Note: the PDK is modified. The flow below ran on IHP SG13G2 with a modified .lib file, in which the cells' delays, pin capacitances and power were randomly rescaled. The results are therefore not those of the original IHP SG13G2. The other PDK files (.lef, .gds, wire RC) are unchanged.

[src/rtl/mem_bus_arbiter.sv]
// ============================================================================
// mem_bus_arbiter
//
// Purpose:
//   Shares one memory/peripheral port between an instruction-fetch requester
//   (I port, read-only) and a data requester (D port, loads and stores).
//   One transaction is in flight at a time. Each transaction walks through
//   IDLE -> ACCESS -> WAIT (MEM_LAT cycles) -> RESP -> IDLE. When both ports
//   ask at once, the port that did not win last time is served, so that
//   continuous contention alternates I, D, I, D.
//
// Parameters:
//   MEM_LAT   memory read latency in clock cycles (1..4)
//
// Ports:
//   clk       system clock, all state changes on the rising edge
//   rst       asynchronous, active-high reset
//   iReq      fetch request, held with stable iAddr until iAck
//   iAddr     fetch address
//   iAck      one-cycle pulse, iRdata valid
//   iRdata    fetched word, held until the next fetch completes
//   dReq      data request, held with stable dWe/dAddr/dWdata until dAck
//   dWe       1 = store, 0 = load
//   dAddr     data address
//   dWdata    store data
//   dAck      one-cycle pulse, access complete (dRdata valid for loads)
//   dRdata    loaded word, held until the next load completes
//   memAddr   address to the memory subsystem
//   memDin    write data to the memory subsystem
//   memWe     write enable, high for exactly the ACCESS cycle of a store
//   memDout   read data, valid MEM_LAT cycles after the address is presented
//   busy      high whenever the arbiter is not IDLE
// ============================================================================
module mem_bus_arbiter #(
    parameter int MEM_LAT = 1
) (
    input  logic        clk,
    input  logic        rst,

    input  logic        iReq,
    input  logic [31:0] iAddr,
    output logic        iAck,
    output logic [31:0] iRdata,

    input  logic        dReq,
    input  logic        dWe,
    input  logic [31:0] dAddr,
    input  logic [31:0] dWdata,
    output logic        dAck,
    output logic [31:0] dRdata,

    output logic [31:0] memAddr,
    output logic [31:0] memDin,
    output logic        memWe,
    input  logic [31:0] memDout,

    output logic        busy
);

    typedef enum logic [1:0] {
        IDLE   = 2'd0,
        ACCESS = 2'd1,
        WAIT   = 2'd2,
        RESP   = 2'd3
    } state_t;

    // Terminal value of the WAIT counter; MEM_LAT of 1..4 fits in two bits.
    localparam logic [1:0] LAST_WAIT = 2'(MEM_LAT - 1);

    state_t     state;
    logic [1:0] wait_cnt;
    logic       last_grant;   // 0 = I port won last, 1 = D port won last
    logic       grant_d;      // current transaction belongs to the D port
    logic       grant_we;     // current transaction is a store
    logic       pick_d;       // arbitration result for this IDLE cycle

    // Arbitration: a lone requester always wins; under contention the port
    // that did not win the previous grant goes first.
    always_comb begin
        pick_d = 1'b0;
        if (iReq && dReq) begin
            pick_d = ~last_grant;
        end else if (dReq) begin
            pick_d = 1'b1;
        end
    end

    // Main transaction FSM. Every output is a register so the memory side
    // and both requesters see glitch-free, edge-aligned signals. Requests are
    // only looked at in IDLE, so changes during a transaction are ignored and
    // a grant always runs to completion unless reset intervenes.
    always_ff @(posedge clk or posedge rst) begin
        if (rst) begin
            state      <= IDLE;
            wait_cnt   <= 2'd0;
            last_grant <= 1'b0;
            grant_d    <= 1'b0;
            grant_we   <= 1'b0;
            iAck       <= 1'b0;
            dAck       <= 1'b0;
            iRdata     <= '0;
            dRdata     <= '0;
            memAddr    <= '0;
            memDin     <= '0;
            memWe      <= 1'b0;
            busy       <= 1'b0;
        end else begin
            case (state)
                IDLE: begin
                    if (iReq || dReq) begin
                        state      <= ACCESS;
                        busy       <= 1'b1;
                        last_grant <= pick_d;
                        grant_d    <= pick_d;
                        if (pick_d) begin
                            memAddr  <= dAddr;
                            memDin   <= dWdata;
                            memWe    <= dWe;
                            grant_we <= dWe;
                        end else begin
                            // Fetches never write, so no data goes to memory.
                            memAddr  <= iAddr;
                            memDin   <= '0;
                            memWe    <= 1'b0;
                            grant_we <= 1'b0;
                        end
                    end
                end

                ACCESS: begin
                    // The store strobe covers only the ACCESS cycle.
                    memWe    <= 1'b0;
                    wait_cnt <= 2'd0;
                    state    <= WAIT;
                end

                WAIT: begin
                    if (wait_cnt == LAST_WAIT) begin
                        wait_cnt <= 2'd0;
                        state    <= RESP;
                        // memDout is valid in the last WAIT cycle; stores
                        // leave the read-data registers untouched.
                        if (!grant_we) begin
                            if (grant_d) begin
                                dRdata <= memDout;
                            end else begin
                                iRdata <= memDout;
                            end
                        end
                        if (grant_d) begin
                            dAck <= 1'b1;
                        end else begin
                            iAck <= 1'b1;
                        end
                    end else begin
                        wait_cnt <= wait_cnt + 2'd1;
                    end
                end

                RESP: begin
                    iAck  <= 1'b0;
                    dAck  <= 1'b0;
                    busy  <= 1'b0;
                    state <= IDLE;
                end

                default: begin
                    state <= IDLE;
                end
            endcase
        end
    end

endmodule

[config.mk]
export PLATFORM = ihp-sg13g2
export DESIGN_NAME = mem_bus_arbiter
export DESIGN_NICKNAME = d
export VERILOG_FILES = /design/src/rtl/mem_bus_arbiter.sv
export SDC_FILE = /design/constraint.sdc
export NUM_CORES = 1
export LEC_CHECK = 0
export ABC_AREA = 1
export BUFFER_PORTS_ARGS = -buffer_cell sg13g2_buf_2
export CORE_MARGIN = 30
export CORE_UTILIZATION = 36
export CTS_BUF_LIST = sg13g2_buf_16
export DETAILED_ROUTE_END_ITERATION = 10
export LIB_FILES = /design/modified/sg13g2_stdcell_typ_1p20V_25C.lib
export PLACE_DENSITY = 0.71
export RECOVER_POWER = 25
export SYNTH_ARGS = -nofsm -noshare
export SYNTH_HDL_FRONTEND = slang
export SYNTH_SLANG_ARGS = --single-unit
[constraint.sdc]
create_clock -name clk -period 4.65 [get_ports clk]
set_input_delay 0.6975 -clock clk [delete_from_list [all_inputs] [get_ports clk]]
set_output_delay 0.6975 -clock clk [all_outputs]
set_load 0.1 [all_outputs]
[ihp-sg13g2_excerpts/config.mk]
# Some lines of ihp-sg13g2/config.mk
# A value set with ?= is a default, which the design's own settings replace.
export DONT_USE_CELLS += \
sg13g2_lgcp_1 \
sg13g2_sighold \
sg13g2_slgcp_1 \
sg13g2_dfrbp_2
export IO_PLACER_V ?= Metal2
export IO_PLACER_H ?= Metal3
export CORE_MARGIN ?= 17.5
export PLACE_DENSITY ?= 0.65
export MIN_ROUTING_LAYER    ?= Metal2
export MAX_ROUTING_LAYER    ?= Metal5
[ihp-sg13g2_excerpts/tech.lef]
# Some lines of ihp-sg13g2/lef/sg13g2_tech.lef
LAYER Metal1
  TYPE ROUTING ;
  DIRECTION HORIZONTAL ;
  PITCH 0.42 ;
  WIDTH 0.16 ;
END Metal1
LAYER Metal2
  TYPE ROUTING ;
  DIRECTION VERTICAL ;
  PITCH 0.48 ;
  WIDTH 0.20 ;
END Metal2
LAYER Metal3
  TYPE ROUTING ;
  DIRECTION HORIZONTAL ;
  PITCH 0.42 ;
  WIDTH 0.20 ;
END Metal3
LAYER Metal4
  TYPE ROUTING ;
  DIRECTION VERTICAL ;
  PITCH 0.48 ;
  WIDTH 0.20 ;
END Metal4
LAYER Metal5
  TYPE ROUTING ;
  DIRECTION HORIZONTAL ;
  PITCH 0.42 ;
  WIDTH 0.20 ;
END Metal5
# Some lines of ihp-sg13g2/lef/sg13g2_stdcell.lef
SITE CoreSite
  CLASS CORE ;
  SIZE 0.48 BY 3.78 ;
END CoreSite
[ihp-sg13g2_excerpts/setRC.tcl]
# Some lines of ihp-sg13g2/setRC.tcl
# Resistance in kohm and capacitance in pF, per um of wire. Final timing uses extracted values instead.
set_layer_rc -layer Metal2 -resistance 2.53519E-03 -capacitance 1.69121E-04
set_layer_rc -layer Metal3 -resistance 1.54329E-03 -capacitance 1.82832E-04
set_layer_rc -layer Metal4 -resistance 6.31424E-04 -capacitance 1.66454E-04
set_layer_rc -layer Metal5 -resistance 6.84051E-04 -capacitance 8.57431E-05
set_wire_rc -signal -resistance 2.07259E-03 -capacitance 1.73072E-04
set_wire_rc -clock -resistance 2.48603E-03 -capacitance 1.44812E-04
[ihp-sg13g2_excerpts/modified/cells.lib]
/* modified .lib: these are not the original PDK's values */
/* An excerpt, not the whole library; the values are the modified ones that the flow read. It holds,
   for a selection of cell families, the type with the most total area after synthesis of the first
   run. It also covers part of the worst setup path after layout of the first run. Delay tables are
   given for some arcs of that path, cut to the rows and columns near its slews and loads. The other
   tables are samples, cut to their first index points. Everything else is left out. */
/* /design/modified/sg13g2_stdcell_typ_1p20V_25C.lib (modified) */
library (sg13g2_stdcell_typ_1p20V_25C) {
  delay_model : table_lookup;
  capacitive_load_unit (1,pf);
  leakage_power_unit : "1pW";
  time_unit : "1ns";
  voltage_unit : "1V";
  nom_voltage : 1.2;
  power_lut_template (POWER_7x7ds1) {
    variable_1 : input_transition_time;
    variable_2 : total_output_net_capacitance;
  }
  lu_table_template (TIMING_DELAY_7x7ds1) {
    variable_1 : input_net_transition;
    variable_2 : total_output_net_capacitance;
  }
  power_lut_template (passive_POWER_7x1ds1) {
    variable_1 : input_transition_time;
  }
  cell (sg13g2_a21oi_1) {
    area : 9.072;
    cell_leakage_power : 74.41;
    pin (Y) {
      direction : "output";
      function : "!((A1*A2)+B1)";
      timing () {
        related_pin : "A1";
        timing_sense : negative_unate;
        timing_type : combinational;
        cell_rise (TIMING_DELAY_7x7ds1) {
          index_1 ("0.0186, 0.0966");
          index_2 ("0.001, 0.0234");
          values ( \
            "0.0609833, 0.232314", \
            "0.0944421, 0.274511" \
          );
        }
      }
    }
    pin (A1) {
      direction : "input";
      capacitance : 0.00316462;
      rise_capacitance : 0.00313522;
      fall_capacitance : 0.00319402;
    }
    pin (A2) {
      direction : "input";
      capacitance : 0.00320196;
      rise_capacitance : 0.00325061;
      fall_capacitance : 0.00315332;
    }
    pin (B1) {
      direction : "input";
      capacitance : 0.0030222;
      rise_capacitance : 0.00309624;
      fall_capacitance : 0.00294818;
    }
  }
  cell (sg13g2_and2_1) {
    area : 9.072;
    cell_leakage_power : 114.216;
    pin (X) {
      direction : "output";
      function : "(A*B)";
      timing () {
        related_pin : "A";
        timing_sense : positive_unate;
        timing_type : combinational;
        cell_rise (TIMING_DELAY_7x7ds1) {
          index_1 ("0.0186, 0.0966, 0.174");
          index_2 ("0.001, 0.0234, 0.039");
          values ( \
            "0.0722643, 0.147239, 0.194876", \
            "0.107351, 0.183387, 0.23094", \
            "0.130376, 0.207313, 0.255112" \
          );
        }
      }
    }
    pin (A) {
      direction : "input";
      capacitance : 0.00213575;
      rise_capacitance : 0.00213727;
      fall_capacitance : 0.00213422;
    }
    pin (B) {
      direction : "input";
      capacitance : 0.00213034;
      rise_capacitance : 0.00217518;
      fall_capacitance : 0.0020855;
    }
  }
  cell (sg13g2_buf_1) {
    area : 7.2576;
    pin (X) {
      direction : "output";
      function : "A";
      timing () {
        related_pin : "A";
        timing_sense : positive_unate;
        timing_type : combinational;
        cell_rise (TIMING_DELAY_7x7ds1) {
          index_1 ("0.0186, 0.0966");
          index_2 ("0.0234, 0.039, 0.0648");
          values ( \
            "0.141837, 0.195436, 0.283907", \
            "0.18355, 0.237236, 0.325569" \
          );
        }
        cell_fall (TIMING_DELAY_7x7ds1) {
          index_1 ("0.0966, 0.174, 0.3294, 0.6408");
          index_2 ("0.0234, 0.039");
          values ( \
            "0.174827, 0.217815", \
            "0.201061, 0.244182", \
            "0.239344, 0.282349", \
            "0.291845, 0.334892" \
          );
        }
      }
    }
    pin (A) {
      direction : "input";
      capacitance : 0.00215022;
      rise_capacitance : 0.00217809;
      fall_capacitance : 0.00212235;
    }
  }
  cell (sg13g2_buf_8) {
    area : 23.5872;
    cell_leakage_power : 547.225;
    pin (X) {
      direction : "output";
      function : "A";
    }
    pin (A) {
      direction : "input";
      capacitance : 0.00813749;
      rise_capacitance : 0.00827341;
      fall_capacitance : 0.00800158;
    }
  }
  cell (sg13g2_dfrbpq_1) {
    area : 48.9888;
    cell_leakage_power : 336.941;
    pin (Q) {
      direction : "output";
      function : "IQ";
      timing () {
        related_pin : "CLK";
        timing_sense : non_unate;
        timing_type : rising_edge;
        cell_fall (TIMING_DELAY_7x7ds1) {
          index_1 ("0.0186, 0.0966");
          index_2 ("0.0234, 0.039");
          values ( \
            "0.37223, 0.433841", \
            "0.439398, 0.501253" \
          );
        }
      }
    }
    pin (CLK) {
      direction : "input";
      capacitance : 0.00216035;
      rise_capacitance : 0.00231609;
      fall_capacitance : 0.00197865;
      internal_power () {
        rise_power (passive_POWER_7x1ds1) {
          index_1 ("0.0186, 0.0966");
          values ( \
            "0.0104945, 0.0101275" \
          );
        }
      }
    }
    pin (D) {
      direction : "input";
      capacitance : 0.0011073;
      rise_capacitance : 0.00109943;
      fall_capacitance : 0.00111518;
    }
    pin (RESET_B) {
      direction : "input";
      capacitance : 0.00396759;
      rise_capacitance : 0.00397534;
      fall_capacitance : 0.00396114;
    }
    ff (IQ,IQN) {
      clear : "RESET_B'";
      clocked_on : "CLK";
      next_state : "D";
    }
  }
  cell (sg13g2_inv_1) {
    area : 5.4432;
    cell_leakage_power : 71.8236;
    pin (Y) {
      direction : "output";
      function : "!(A)";
      timing () {
        related_pin : "A";
        timing_sense : negative_unate;
        timing_type : combinational;
        cell_rise (TIMING_DELAY_7x7ds1) {
          index_1 ("0.0186, 0.0966");
          index_2 ("0.001, 0.0234");
          values ( \
            "0.0252946, 0.104423", \
            "0.0489951, 0.156676" \
          );
        }
      }
      internal_power () {
        related_pin : "A";
        rise_power (POWER_7x7ds1) {
          index_1 ("0.0186, 0.0966, 0.174");
          index_2 ("0.001, 0.0234, 0.039");
          values ( \
            "0.00212572, 0.00273354, 0.00272518", \
            "0.00212509, 0.00239519, 0.00250251", \
            "0.00238196, 0.00231721, 0.00238204" \
          );
        }
      }
    }
    pin (A) {
      direction : "input";
      capacitance : 0.0030395;
      rise_capacitance : 0.00309435;
      fall_capacitance : 0.00298465;
    }
  }
  cell (sg13g2_nand2_2) {
    area : 10.8864;
    cell_leakage_power : 125.264;
    pin (Y) {
      direction : "output";
      function : "!(A*B)";
      timing () {
        related_pin : "A";
        timing_sense : negative_unate;
        timing_type : combinational;
        cell_fall (TIMING_DELAY_7x7ds1) {
          index_1 ("0.0186, 0.0966, 0.174, 0.3294");
          index_2 ("0.001, 0.0468, 0.078");
          values ( \
            "0.0419161, 0.194015, 0.294427", \
            "0.0734829, 0.256526, 0.358158", \
            "0.0912937, 0.310823, 0.41869", \
            "0.115267, 0.39625, 0.522347" \
          );
        }
      }
    }
    pin (A) {
      direction : "input";
      capacitance : 0.00547979;
      rise_capacitance : 0.00557054;
      fall_capacitance : 0.00538905;
    }
    pin (B) {
      direction : "input";
      capacitance : 0.00559887;
      rise_capacitance : 0.00583326;
      fall_capacitance : 0.00536447;
    }
  }
  cell (sg13g2_nor2_1) {
    area : 7.2576;
    cell_leakage_power : 43.9495;
    pin (Y) {
      direction : "output";
      function : "!(A+B)";
      internal_power () {
        related_pin : "B";
        rise_power (POWER_7x7ds1) {
          index_1 ("0.0186, 0.0966, 0.174");
          index_2 ("0.001, 0.0234, 0.039");
          values ( \
            "0.00184645, 0.0021918, 0.00219388", \
            "0.00177749, 0.00198243, 0.00201179", \
            "0.00190487, 0.00196415, 0.00197988" \
          );
        }
      }
    }
    pin (A) {
      direction : "input";
      capacitance : 0.00215888;
      rise_capacitance : 0.00213865;
      fall_capacitance : 0.00217912;
    }
    pin (B) {
      direction : "input";
      capacitance : 0.00207253;
      rise_capacitance : 0.00212487;
      fall_capacitance : 0.00202019;
    }
  }
  cell (sg13g2_nor2b_1) {
    area : 9.072;
    pin (Y) {
      direction : "output";
      function : "!(A+!B_N)";
      timing () {
        related_pin : "B_N";
        timing_sense : positive_unate;
        timing_type : combinational;
        cell_rise (TIMING_DELAY_7x7ds1) {
          index_1 ("0.0966, 0.174");
          index_2 ("0.001, 0.0234");
          values ( \
            "0.107538, 0.241725", \
            "0.129529, 0.263901" \
          );
        }
      }
    }
    pin (A) {
      direction : "input";
      capacitance : 0.00207567;
      rise_capacitance : 0.00212814;
      fall_capacitance : 0.0020232;
    }
    pin (B_N) {
      direction : "input";
      capacitance : 0.00160881;
      rise_capacitance : 0.00163025;
      fall_capacitance : 0.00158738;
    }
  }
  cell (sg13g2_o21ai_1) {
    area : 9.072;
    cell_leakage_power : 74.7176;
    pin (Y) {
      direction : "output";
      function : "!((A1+A2)*B1)";
      timing () {
        related_pin : "A1";
        timing_sense : negative_unate;
        timing_type : combinational;
        cell_rise (TIMING_DELAY_7x7ds1) {
          index_1 ("0.0186, 0.0966, 0.174");
          index_2 ("0.001, 0.0234, 0.039");
          values ( \
            "0.0775361, 0.259407, 0.383941", \
            "0.110604, 0.296997, 0.42186", \
            "0.132105, 0.329167, 0.454487" \
          );
        }
      }
    }
    pin (A1) {
      direction : "input";
      capacitance : 0.00256238;
      rise_capacitance : 0.00263278;
      fall_capacitance : 0.00249198;
    }
    pin (A2) {
      direction : "input";
      capacitance : 0.00253886;
      rise_capacitance : 0.00268093;
      fall_capacitance : 0.00239678;
    }
    pin (B1) {
      direction : "input";
      capacitance : 0.00243932;
      rise_capacitance : 0.00250771;
      fall_capacitance : 0.00237093;
    }
  }
  cell (sg13g2_xnor2_1) {
    area : 14.5152;
    cell_leakage_power : 111.017;
    pin (Y) {
      direction : "output";
      function : "!(A^B)";
      timing () {
        related_pin : "A";
        timing_sense : non_unate;
        timing_type : combinational;
        cell_rise (TIMING_DELAY_7x7ds1) {
          index_1 ("0.0186, 0.0966");
          index_2 ("0.001, 0.0234");
          values ( \
            "0.0522203, 0.178958", \
            "0.0786603, 0.20984" \
          );
        }
      }
    }
    pin (A) {
      direction : "input";
      capacitance : 0.00444121;
      rise_capacitance : 0.00446743;
      fall_capacitance : 0.00441499;
    }
    pin (B) {
      direction : "input";
      capacitance : 0.00401976;
      rise_capacitance : 0.00403659;
      fall_capacitance : 0.00400294;
    }
  }
}
The following results are with the modified .lib, not the original.
=== Use of the excerpt's cells after synthesis of the first run ===
{| class="wikitable"
|+ Cells by type
! library cell !! count !! area (µm²)
|-
| dfrbpq_1 || 138 || 6,760.5
|-
| nor2_1 || 203 || 1,473.3
|-
| nor2b_1 || 107 || 970.7
|-
| inv_1 || 111 || 604.2
|-
| buf_8 || 15 || 353.8
|-
| a21oi_1 || 34 || 308.4
|-
| buf_1 || 20 || 145.2
|-
| o21ai_1 || 4 || 36.3
|-
| nand2_2 || 3 || 32.7
|-
| and2_1 || 2 || 18.1
|-
| xnor2_1 || 1 || 14.5
|-
| types not in the excerpt (7) || 113 || 1,030.6
|-
| all cells || 751 || 11,748.2
|}

=== Cell delays on the worst setup path of the routed design of the first run ===
With extracted wires. A load is pins plus wire; the timer also models wire resistance, so a delay can differ from the table's value at that load.

* Kind: flip-flop to flip-flop
* Clock arrival at the launching flip-flop: 0.3567 ns

{| class="wikitable"
|+ Arc by arc
! library cell !! pins !! edges !! input wire delay (ns) !! input transition (ns) !! output load (pF) !! arc delay (ns) !! output arrival (ns)
|-
| dfrbpq_1 || CLK -> Q || rise -> fall || 0.0000 || 0.0234 || 0.0263 || 0.3878 || 0.7445
|-
| nor2_1 || A -> Y || fall -> rise || 0.0002 || 0.1537 || 0.0075 || 0.1209 || 0.8657
|-
| nor2b_1 || B_N -> Y || rise -> rise || 0.0001 || 0.0982 || 0.0058 || 0.1369 || 1.0026
|-
| buf_1 || A -> X || rise -> rise || 0.0000 || 0.0688 || 0.0308 || 0.1938 || 1.1965
|-
| nand2_2 || A -> Y || rise -> fall || 0.0006 || 0.1616 || 0.0288 || 0.2174 || 1.4144
|-
| buf_1 || A -> X || fall -> fall || 0.0012 || 0.1797 || 0.0247 || 0.2059 || 1.6214
|-
| buf_1 || A -> X || fall -> fall || 0.0004 || 0.1036 || 0.0320 || 0.2004 || 1.8223
|-
| buf_1 || A -> X || fall -> fall || 0.0008 || 0.1292 || 0.0297 || 0.2030 || 2.0261
|-
| nor2b_1 || A -> Y || fall -> rise || 0.0003 || 0.1209 || 0.0035 || 0.0806 || 2.1070
|-
| nor2_1 || B -> Y || rise -> fall || 0.0000 || 0.0664 || 0.0035 || 0.0432 || 2.1503
|-
| inv_1 || A -> Y || fall -> rise || 0.0000 || 0.0313 || 0.0020 || 0.0329 || 2.1832
|}

* Data arrival time: 2.1832 ns
* Data required time: 4.7995 ns
* Path slack: 2.6163 ns

The following results are with the modified .lib, not the original.
==> results of run 1 <==
[cell families after synthesis]
family	Yosys count	share of synthesized area (%)
flops	138	57.5
buf+inv	154	10.0
compound gates	38	2.93
simple gates	420	29.4
xor+xnor	1	0.124
[worst paths after layout]
kind / to / cells past startpoint / slack, ns
min in group asynchronous: memDin[6] / 2 / 0.85
setup / recovery: memDin[31] / 10 / 2.62
setup reg to reg: memDin[31] / 10 / 2.62
max in group asynchronous: memWe / 6 / 2.75
hold / removal: dRdata[31] / 2 / 0.46
hold reg to reg: dRdata[31] / 2 / 0.46
[metrics by stage]
stage	util, %	cell area (sq um)
after CTS	51.3	16400
after floorplan	-	11700
after global placement	44.2	14100
after global routing	51.2	16400
final	51.2	16400
after detailed placement	44.2	14100
[cells in the final DEF, fill, tap and decap left out]
| master | synthesis | layout |
|---|---|---|
| a21oi_1 | 34 | 34 |
| and2_1 | 2 | 2 |
| buf_1 | 20 | 75 |
| buf_16 | 0 | 49 |
| buf_2 | 6 | 264 |
| dfrbpq_1 | 138 | 138 |
| inv_1 | 111 | 121 |
| inv_2 | 1 | 1 |
| nand2_1 | 3 | 4 |
| nand2_2 | 3 | 2 |
| nand3_1 | 1 | 1 |
| nor2_1 | 203 | 205 |
| nor2_2 | 4 | 2 |
| nor2b_1 | 107 | 107 |
| nor3_1 | 97 | 97 |
| o21ai_1 | 4 | 4 |
| xnor2_1 | 1 | 1 |
[per-layer routing]
metal	GRT usage [%]	share of wire, %
Metal2	16.0	49
Metal3	12.2	49
Metal5	0	0
Metal4	0	1.7
[layout make-up]
class                      count  area (sq um)
inverter                     112           611
multi-input combinational    459          3800
clock inverter                10          54.4
fill                        1808         15600
sequential                   138          6760
timing repair buffer         339          2940
clock buffer                  49          2220
[power by group through the flow]
stage / clock, mW / sequential [mW] / combinational, mW
global placement: 0 / 2.39 / 2.95
detailed placement: 0 / 2.39 / 2.97
floorplan: 0 / 4.12 / 0.627
CTS: 2.12 / 2.39 / 2.98
global route: 2.18 / 2.43 / 3.12
finish: 2.09 / 2.38 / 2.94
[flip-flops by register name, indices dropped and copies added, names as in the netlist]
signal	cells
iRdata	32
memDin	32
memAddr	32
iAck	1
grant_d	1
wait_cnt	2
grant_we	1
busy	1
dAck	1
memWe	1
state	2
dRdata	32
[worst reg2reg max path, stage by stage, from the launching register on]
cell	delay, ns
dfrbpq_1	0.39
nor2_1	0.12
nor2b_1	0.14
buf_1	0.19
nand2_2	0.22
buf_1	0.21
buf_1	0.20
buf_1	0.20
nor2b_1	0.08
nor2_1	0.04
inv_1	0.03
==> run summary, run 1 <==
status = complete, but fails checks
failing checks = fanout limit
synthesis-stage register bit count = 138
Via Count = 5658
DRT Metal2 WL = 15.0 mm
Worst setup startpoint = state[0]
Crit path required time = 4.80 ns
HP Start = dRdata[31]
number of global-route vias before repair = 6085
CP dominant cell by count = buf_1
Crit-path slowest cell = dfrbpq_1
sequential share of the synthesized area = 57.5%
Skew-Pair Late Insertion Delay = 0.36 ns
Synth Flop Type = dfrbpq_1
dpl hpwl = 25.2 mm
clock skew = 0.0114 ns
final worst slack = 2.62 ns
Std-Cell Core Area = 32000 sq um
die extent in y = 241 um
ordered cell list for the critical path = nor2_1 -> nor2b_1 -> buf_1 -> nand2_2 -> buf_1 -> buf_1 -> buf_1 -> nor2b_1 -> nor2_1 -> inv_1
Reg clk slew, reported paths = 0.02 ns
gpl congestion = 0.592
leakage = 788 nW
Worst Max-Slew Pin Slew = 0.300 ns
Worst Path Arrival = 2.18 ns
max-fanout violation count = 1
hold_ws = 0.457 ns
Worst Setup Path Type = flip-flop to flip-flop
CTS-repair resized insts = 0
setup TNS = 0 ns
Ant. Diodes = 0
DR WL Metal4 = 504 um
die width = 241 um
synthesized instance count = 751
grt ovf = 0
placed cells = 1048
worst ir drop on vdd = 0.00435 V
most instantiated cells after synthesis = nor2_1 (203), dfrbpq_1 (138), inv_1 (111), nor2b_1 (107), nor3_1 (97)
max_slew headroom = 88.0%
initial antenna violation count = 0
Buf/Inv on CP = 5
switching part of the total power = 40.0%
Crit Path Max Fanout = 8
cell taking the most area after synthesis = dfrbpq_1
unrepaired setup endpoints after global routing = no
synth warn = 1
Starting Density = 36.7%
TritonCTS Buffers = 49
first-pass GRT wire length = 44.8 mm
crit end category = flip-flop
Final Critical Period = 2.03 ns
Final Non-Filler Cells = 1107
Sequential Power Share = 32.1%
# IOs = 265
Setup Fix Bufs, Post-CTS = 0
Final nets = 1232
Hold Vio Cnt, Final = 0
pwr/cell area = 453 nW/um^2
synthesized area per cell = 15.6 sq um
Die ar. = 57900 sq um
MaxCap Viol Count = 0
share of layout cells above drive strength 1 = 28.7%
first drt pass iteration count = 4
min-delay worst type = flip-flop to flip-flop
routed wl Metal3 = 15.0 mm
antenna-violating nets left = 0
most frequent cell after synthesis = nor2_1
RR Startpoint = state[0]
Comb pwr share = 39.7%
H-tree depth = 5
max-slew violation total from the final report = 0
Post-Synthesis Cell Area = 11700 sq um
row cnt = 47
clock buffer depth = 3
Via density = 5.11
largest net degree at the start of global routing = 17
Syn-to-layout area delta = 39.5%
Critical Path Max Stage Delay = 0.39 ns
synth top area cells = dfrbpq_1 (58%), nor2_1 (13%), nor2b_1 (8.3%)
internal power = 4.45 mW
Max Freq = 492 MHz
final worst path period share = 43.7%
Worst setup SP type = flip-flop
CTS tree = built
Hold Buf Count CTS = 0
violation count after the first detailed-route iteration = 247
DRC = 0
Routed Wire Length = 30.5 mm
share of the synthesized area in the top cell type = 57.5%
clk root buf = buf_16
syn_nets = 884
clk sinks = 138
Sw Pwr = 2.96 mW
gr usage total = 6.98%
Port Buffers = 264
setup slack at placement = 2.31 ns
Well Taps = 0
Crit path max-delay family = buffers and inverters
# setup viols final = 0
clock power share = 28.2%
drt wl/cell = 27.6 um
Yosys cell types = 18
Power Total = 7.42 mW
Power figures use the tool's default switching activity.
==> inputs of run 2 (changes only) <==
Clock period 4.65 ns to 2 ns, I/O delays scaled along.
The following results are with the modified .lib, not the original.
==> run 2 against run 1 <==
  * Clock power up 130%
  * Largest cell class unchanged
  * Critical path depth down 2
  * Via count up 1.9%
  * Core utilization up 0.52 points
  * The flow still finishes with violations (fanout limit)
  * Clock-buffer cell count unchanged
  * Highest routed layer unchanged
  * Wire length up 3.6%
  * Worst hold slack worse by 0.28 ns
  * Sequential share of layout area down 0.41 points
==> run summary, run 2 (same netlist as run 1, synthesis figures left out) <==
clock skew = 0.0197 ns (was 0.0114 ns)
min-delay worst type = input pin to flip-flop (was flip-flop to flip-flop)
Final nets = 1249 (was 1232)
max-fanout violation count = 1 (unchanged)
HP Start = memDout[22] (was dRdata[31])
Hold Buf Count CTS = 0 (unchanged)
largest net degree at the start of global routing = 17 (unchanged)
Buf/Inv on CP = 4 (was 5)
commonest non-fill, non-tap cells in the layout = buf_2 (268), nor2_1 (203), dfrbpq_1 (138), inv_1 (121), nor2b_1 (107) (was buf_2 (264), nor2_1 (205), dfrbpq_1 (138), inv_1 (121), nor2b_1 (107))
Skew-Pair Late Insertion Delay = 0.36 ns (about the same)
r2r setup slk = 0.31 ns (was 2.62 ns)
Setup Fix Bufs, Post-CTS = 0 (unchanged)
number of global-route vias before repair = 6203 (was 6085)
leakage = 779 nW (was 788 nW)
fillers = 1812 (was 1808)
Final Critical Period = 1.69 ns (was 2.03 ns)
share of layout cells above drive strength 1 = 29.1% (was 28.7%)
clock buffer depth = 3 (unchanged)
row cnt = 47 (unchanged)
CP dominant cell by count = inv_1 (was buf_1)
gr usage total = 7.16% (was 6.98%)
Worst setup SP type = flip-flop (unchanged)
ordered cell list for the critical path = inv_1 -> nor3_1 -> inv_1 -> nor2_2 -> buf_2 -> buf_1 -> nor2_1 -> a21oi_1 (was nor2_1 -> nor2b_1 -> buf_1 -> nand2_2 -> buf_1 -> buf_1 -> buf_1 -> nor2b_1 -> nor2_1 -> inv_1)
antenna-violating nets left = 0 (unchanged)
Hold Vio Cnt, Final = 0 (unchanged)
RR Startpoint = state[1] (was state[0])
Hold Path Stages = 3 (was 2)
final worst slack = 0.309 ns (was 2.62 ns)
Worst Path Arrival = 1.79 ns (was 2.18 ns)
worst ir drop on vdd = 0.0129 V (was 0.00435 V)
H-tree depth = 5 (unchanged)
Starting Density = 36.7% (unchanged)
placed cells = 1065 (was 1048)
Port Buffers = 264 (unchanged)
gpl congestion = 0.586 (was 0.592)
Well Taps = 0 (unchanged)
final worst path period share = 84.6% (was 43.7%)
max_slew headroom = 86.4% (was 88.0%)
most common cell after layout, fill and taps aside = buf_2 (unchanged)
# setup viols final = 0 (unchanged)
initial antenna violation count = 0 (unchanged)
setup TNS = 0 ns (unchanged)
setup slack at placement = 0.320 ns (was 2.31 ns)
drt wl/cell = 28.1 um (was 27.6 um)
Worst setup startpoint = state[1] (was state[0])
CTS-repair resized insts = 0 (unchanged)
violation count after the first detailed-route iteration = 285 (was 247)
Routed Wire Length = 31.6 mm (was 30.5 mm)
Crit-path slowest cell = dfrbpq_1 (unchanged)
Crit path max-delay family = buffers and inverters (unchanged)
Via Count = 5765 (was 5658)
clk root buf = buf_16 (unchanged)
Crit Path Max Fanout = 8 (unchanged)
Syn-to-layout area delta = 40.9% (was 39.5%)
MaxCap Viol Count = 0 (unchanged)
Critical Path Max Stage Delay = 0.38 ns (was 0.39 ns)
Die ar. = 57900 sq um (unchanged)
Via density = 5.13 (was 5.11)
CTS tree = built (unchanged)
unrepaired setup endpoints after global routing = no (unchanged)
TritonCTS Buffers = 49 (unchanged)
first-pass GRT wire length = 46.0 mm (was 44.8 mm)
max-slew violation total from the final report = 0 (unchanged)
grt ovf = 0 (unchanged)
Worst Setup Path Type = flip-flop to flip-flop (unchanged)
status = complete, but fails checks (unchanged)
clk sinks = 138 (unchanged)
dpl hpwl = 25.9 mm (was 25.2 mm)
crit end category = flip-flop (unchanged)
Worst Max-Slew Pin Slew = 0.340 ns (was 0.300 ns)
R2R cell count = 8 (was 10)
Crit path required time = 2.10 ns (was 4.80 ns)
DRC = 0 (unchanged)
Reg clk slew, reported paths = 0.02 ns (about the same)
pwr/cell area = 1050 nW/um^2 (was 453 nW/um^2)
Ant. Diodes = 0 (unchanged)
first drt pass iteration count = 4 (unchanged)
die width = 241 um (unchanged)
# IOs = 265 (unchanged)
die extent in y = 241 um (unchanged)
Final Non-Filler Cells = 1124 (was 1107)
Hold EP = iRdata[22] (was dRdata[31])
utilization after layout = 51.8% (was 51.2%)
Max Freq = 591 MHz (was 492 MHz)
Std-Cell Core Area = 32000 sq um (unchanged)
failing checks = fanout limit (unchanged)
Reg-to-Reg End = iRdata[10] (was memDin[31])
## run 2: power by group
| part | switching, mW | internal [mW] |
|---|---|---|
| Sequential | 0.373 | 5.17 |
| Combinational | 5.48 | 1.47 |
| Clock | 1.10 | 3.77 |
| Total | 6.95 | 10.4 |
## run 2: layout make-up
cell class              instances  area, sq um  area share, %
flip-flops and latches        138         6760           40.8
multi-input cells             459         3810           23.0
repair buffers                356         3090           18.7
clock buffers                  49         2220           13.4
inverters                     112          611           3.69
clock inverters                10         54.4          0.329
## run 2: how the worst max path moves through the flow
stage                             to  slack, ns  depth (start not counted)
after floorplan                 busy      0.002                          1
after global placement     memDin[1]       0.34                          9
after detailed placement  memAddr[1]       0.32                          8
after CTS                 iRdata[10]       0.32                          8
after global routing      iRdata[10]       0.19                          8
final                     iRdata[10]       0.31                          8
## run 2: tightest hold or removal path: cells and delay by family
family / cells / cell delay [ns]
compound gates: 1 / 0.07
buf+inv: 2 / 0.11
## run 2: stage by stage
step	area (sq um)	power, mW	hold slack, ns
final	16600	17.4	0.182
after floorplan	11800	11.0	0.450
after global placement	14300	12.5	0.443
after CTS	16600	17.5	0.130
after global routing	16600	18.1	0.110
after detailed placement	14300	12.6	0.448
## run 2: routing by layer
| metal | part of all wire [%] | wire [um] | GRT usage, % |
|---|---|---|---|
| Metal2 | 51 | 16100 | 16.7 |
| Metal3 | 48 | 15100 | 12.3 |
| Metal4 | 1.4 | 437 | 0 |
| Metal5 | 0 | 0 | 0 |
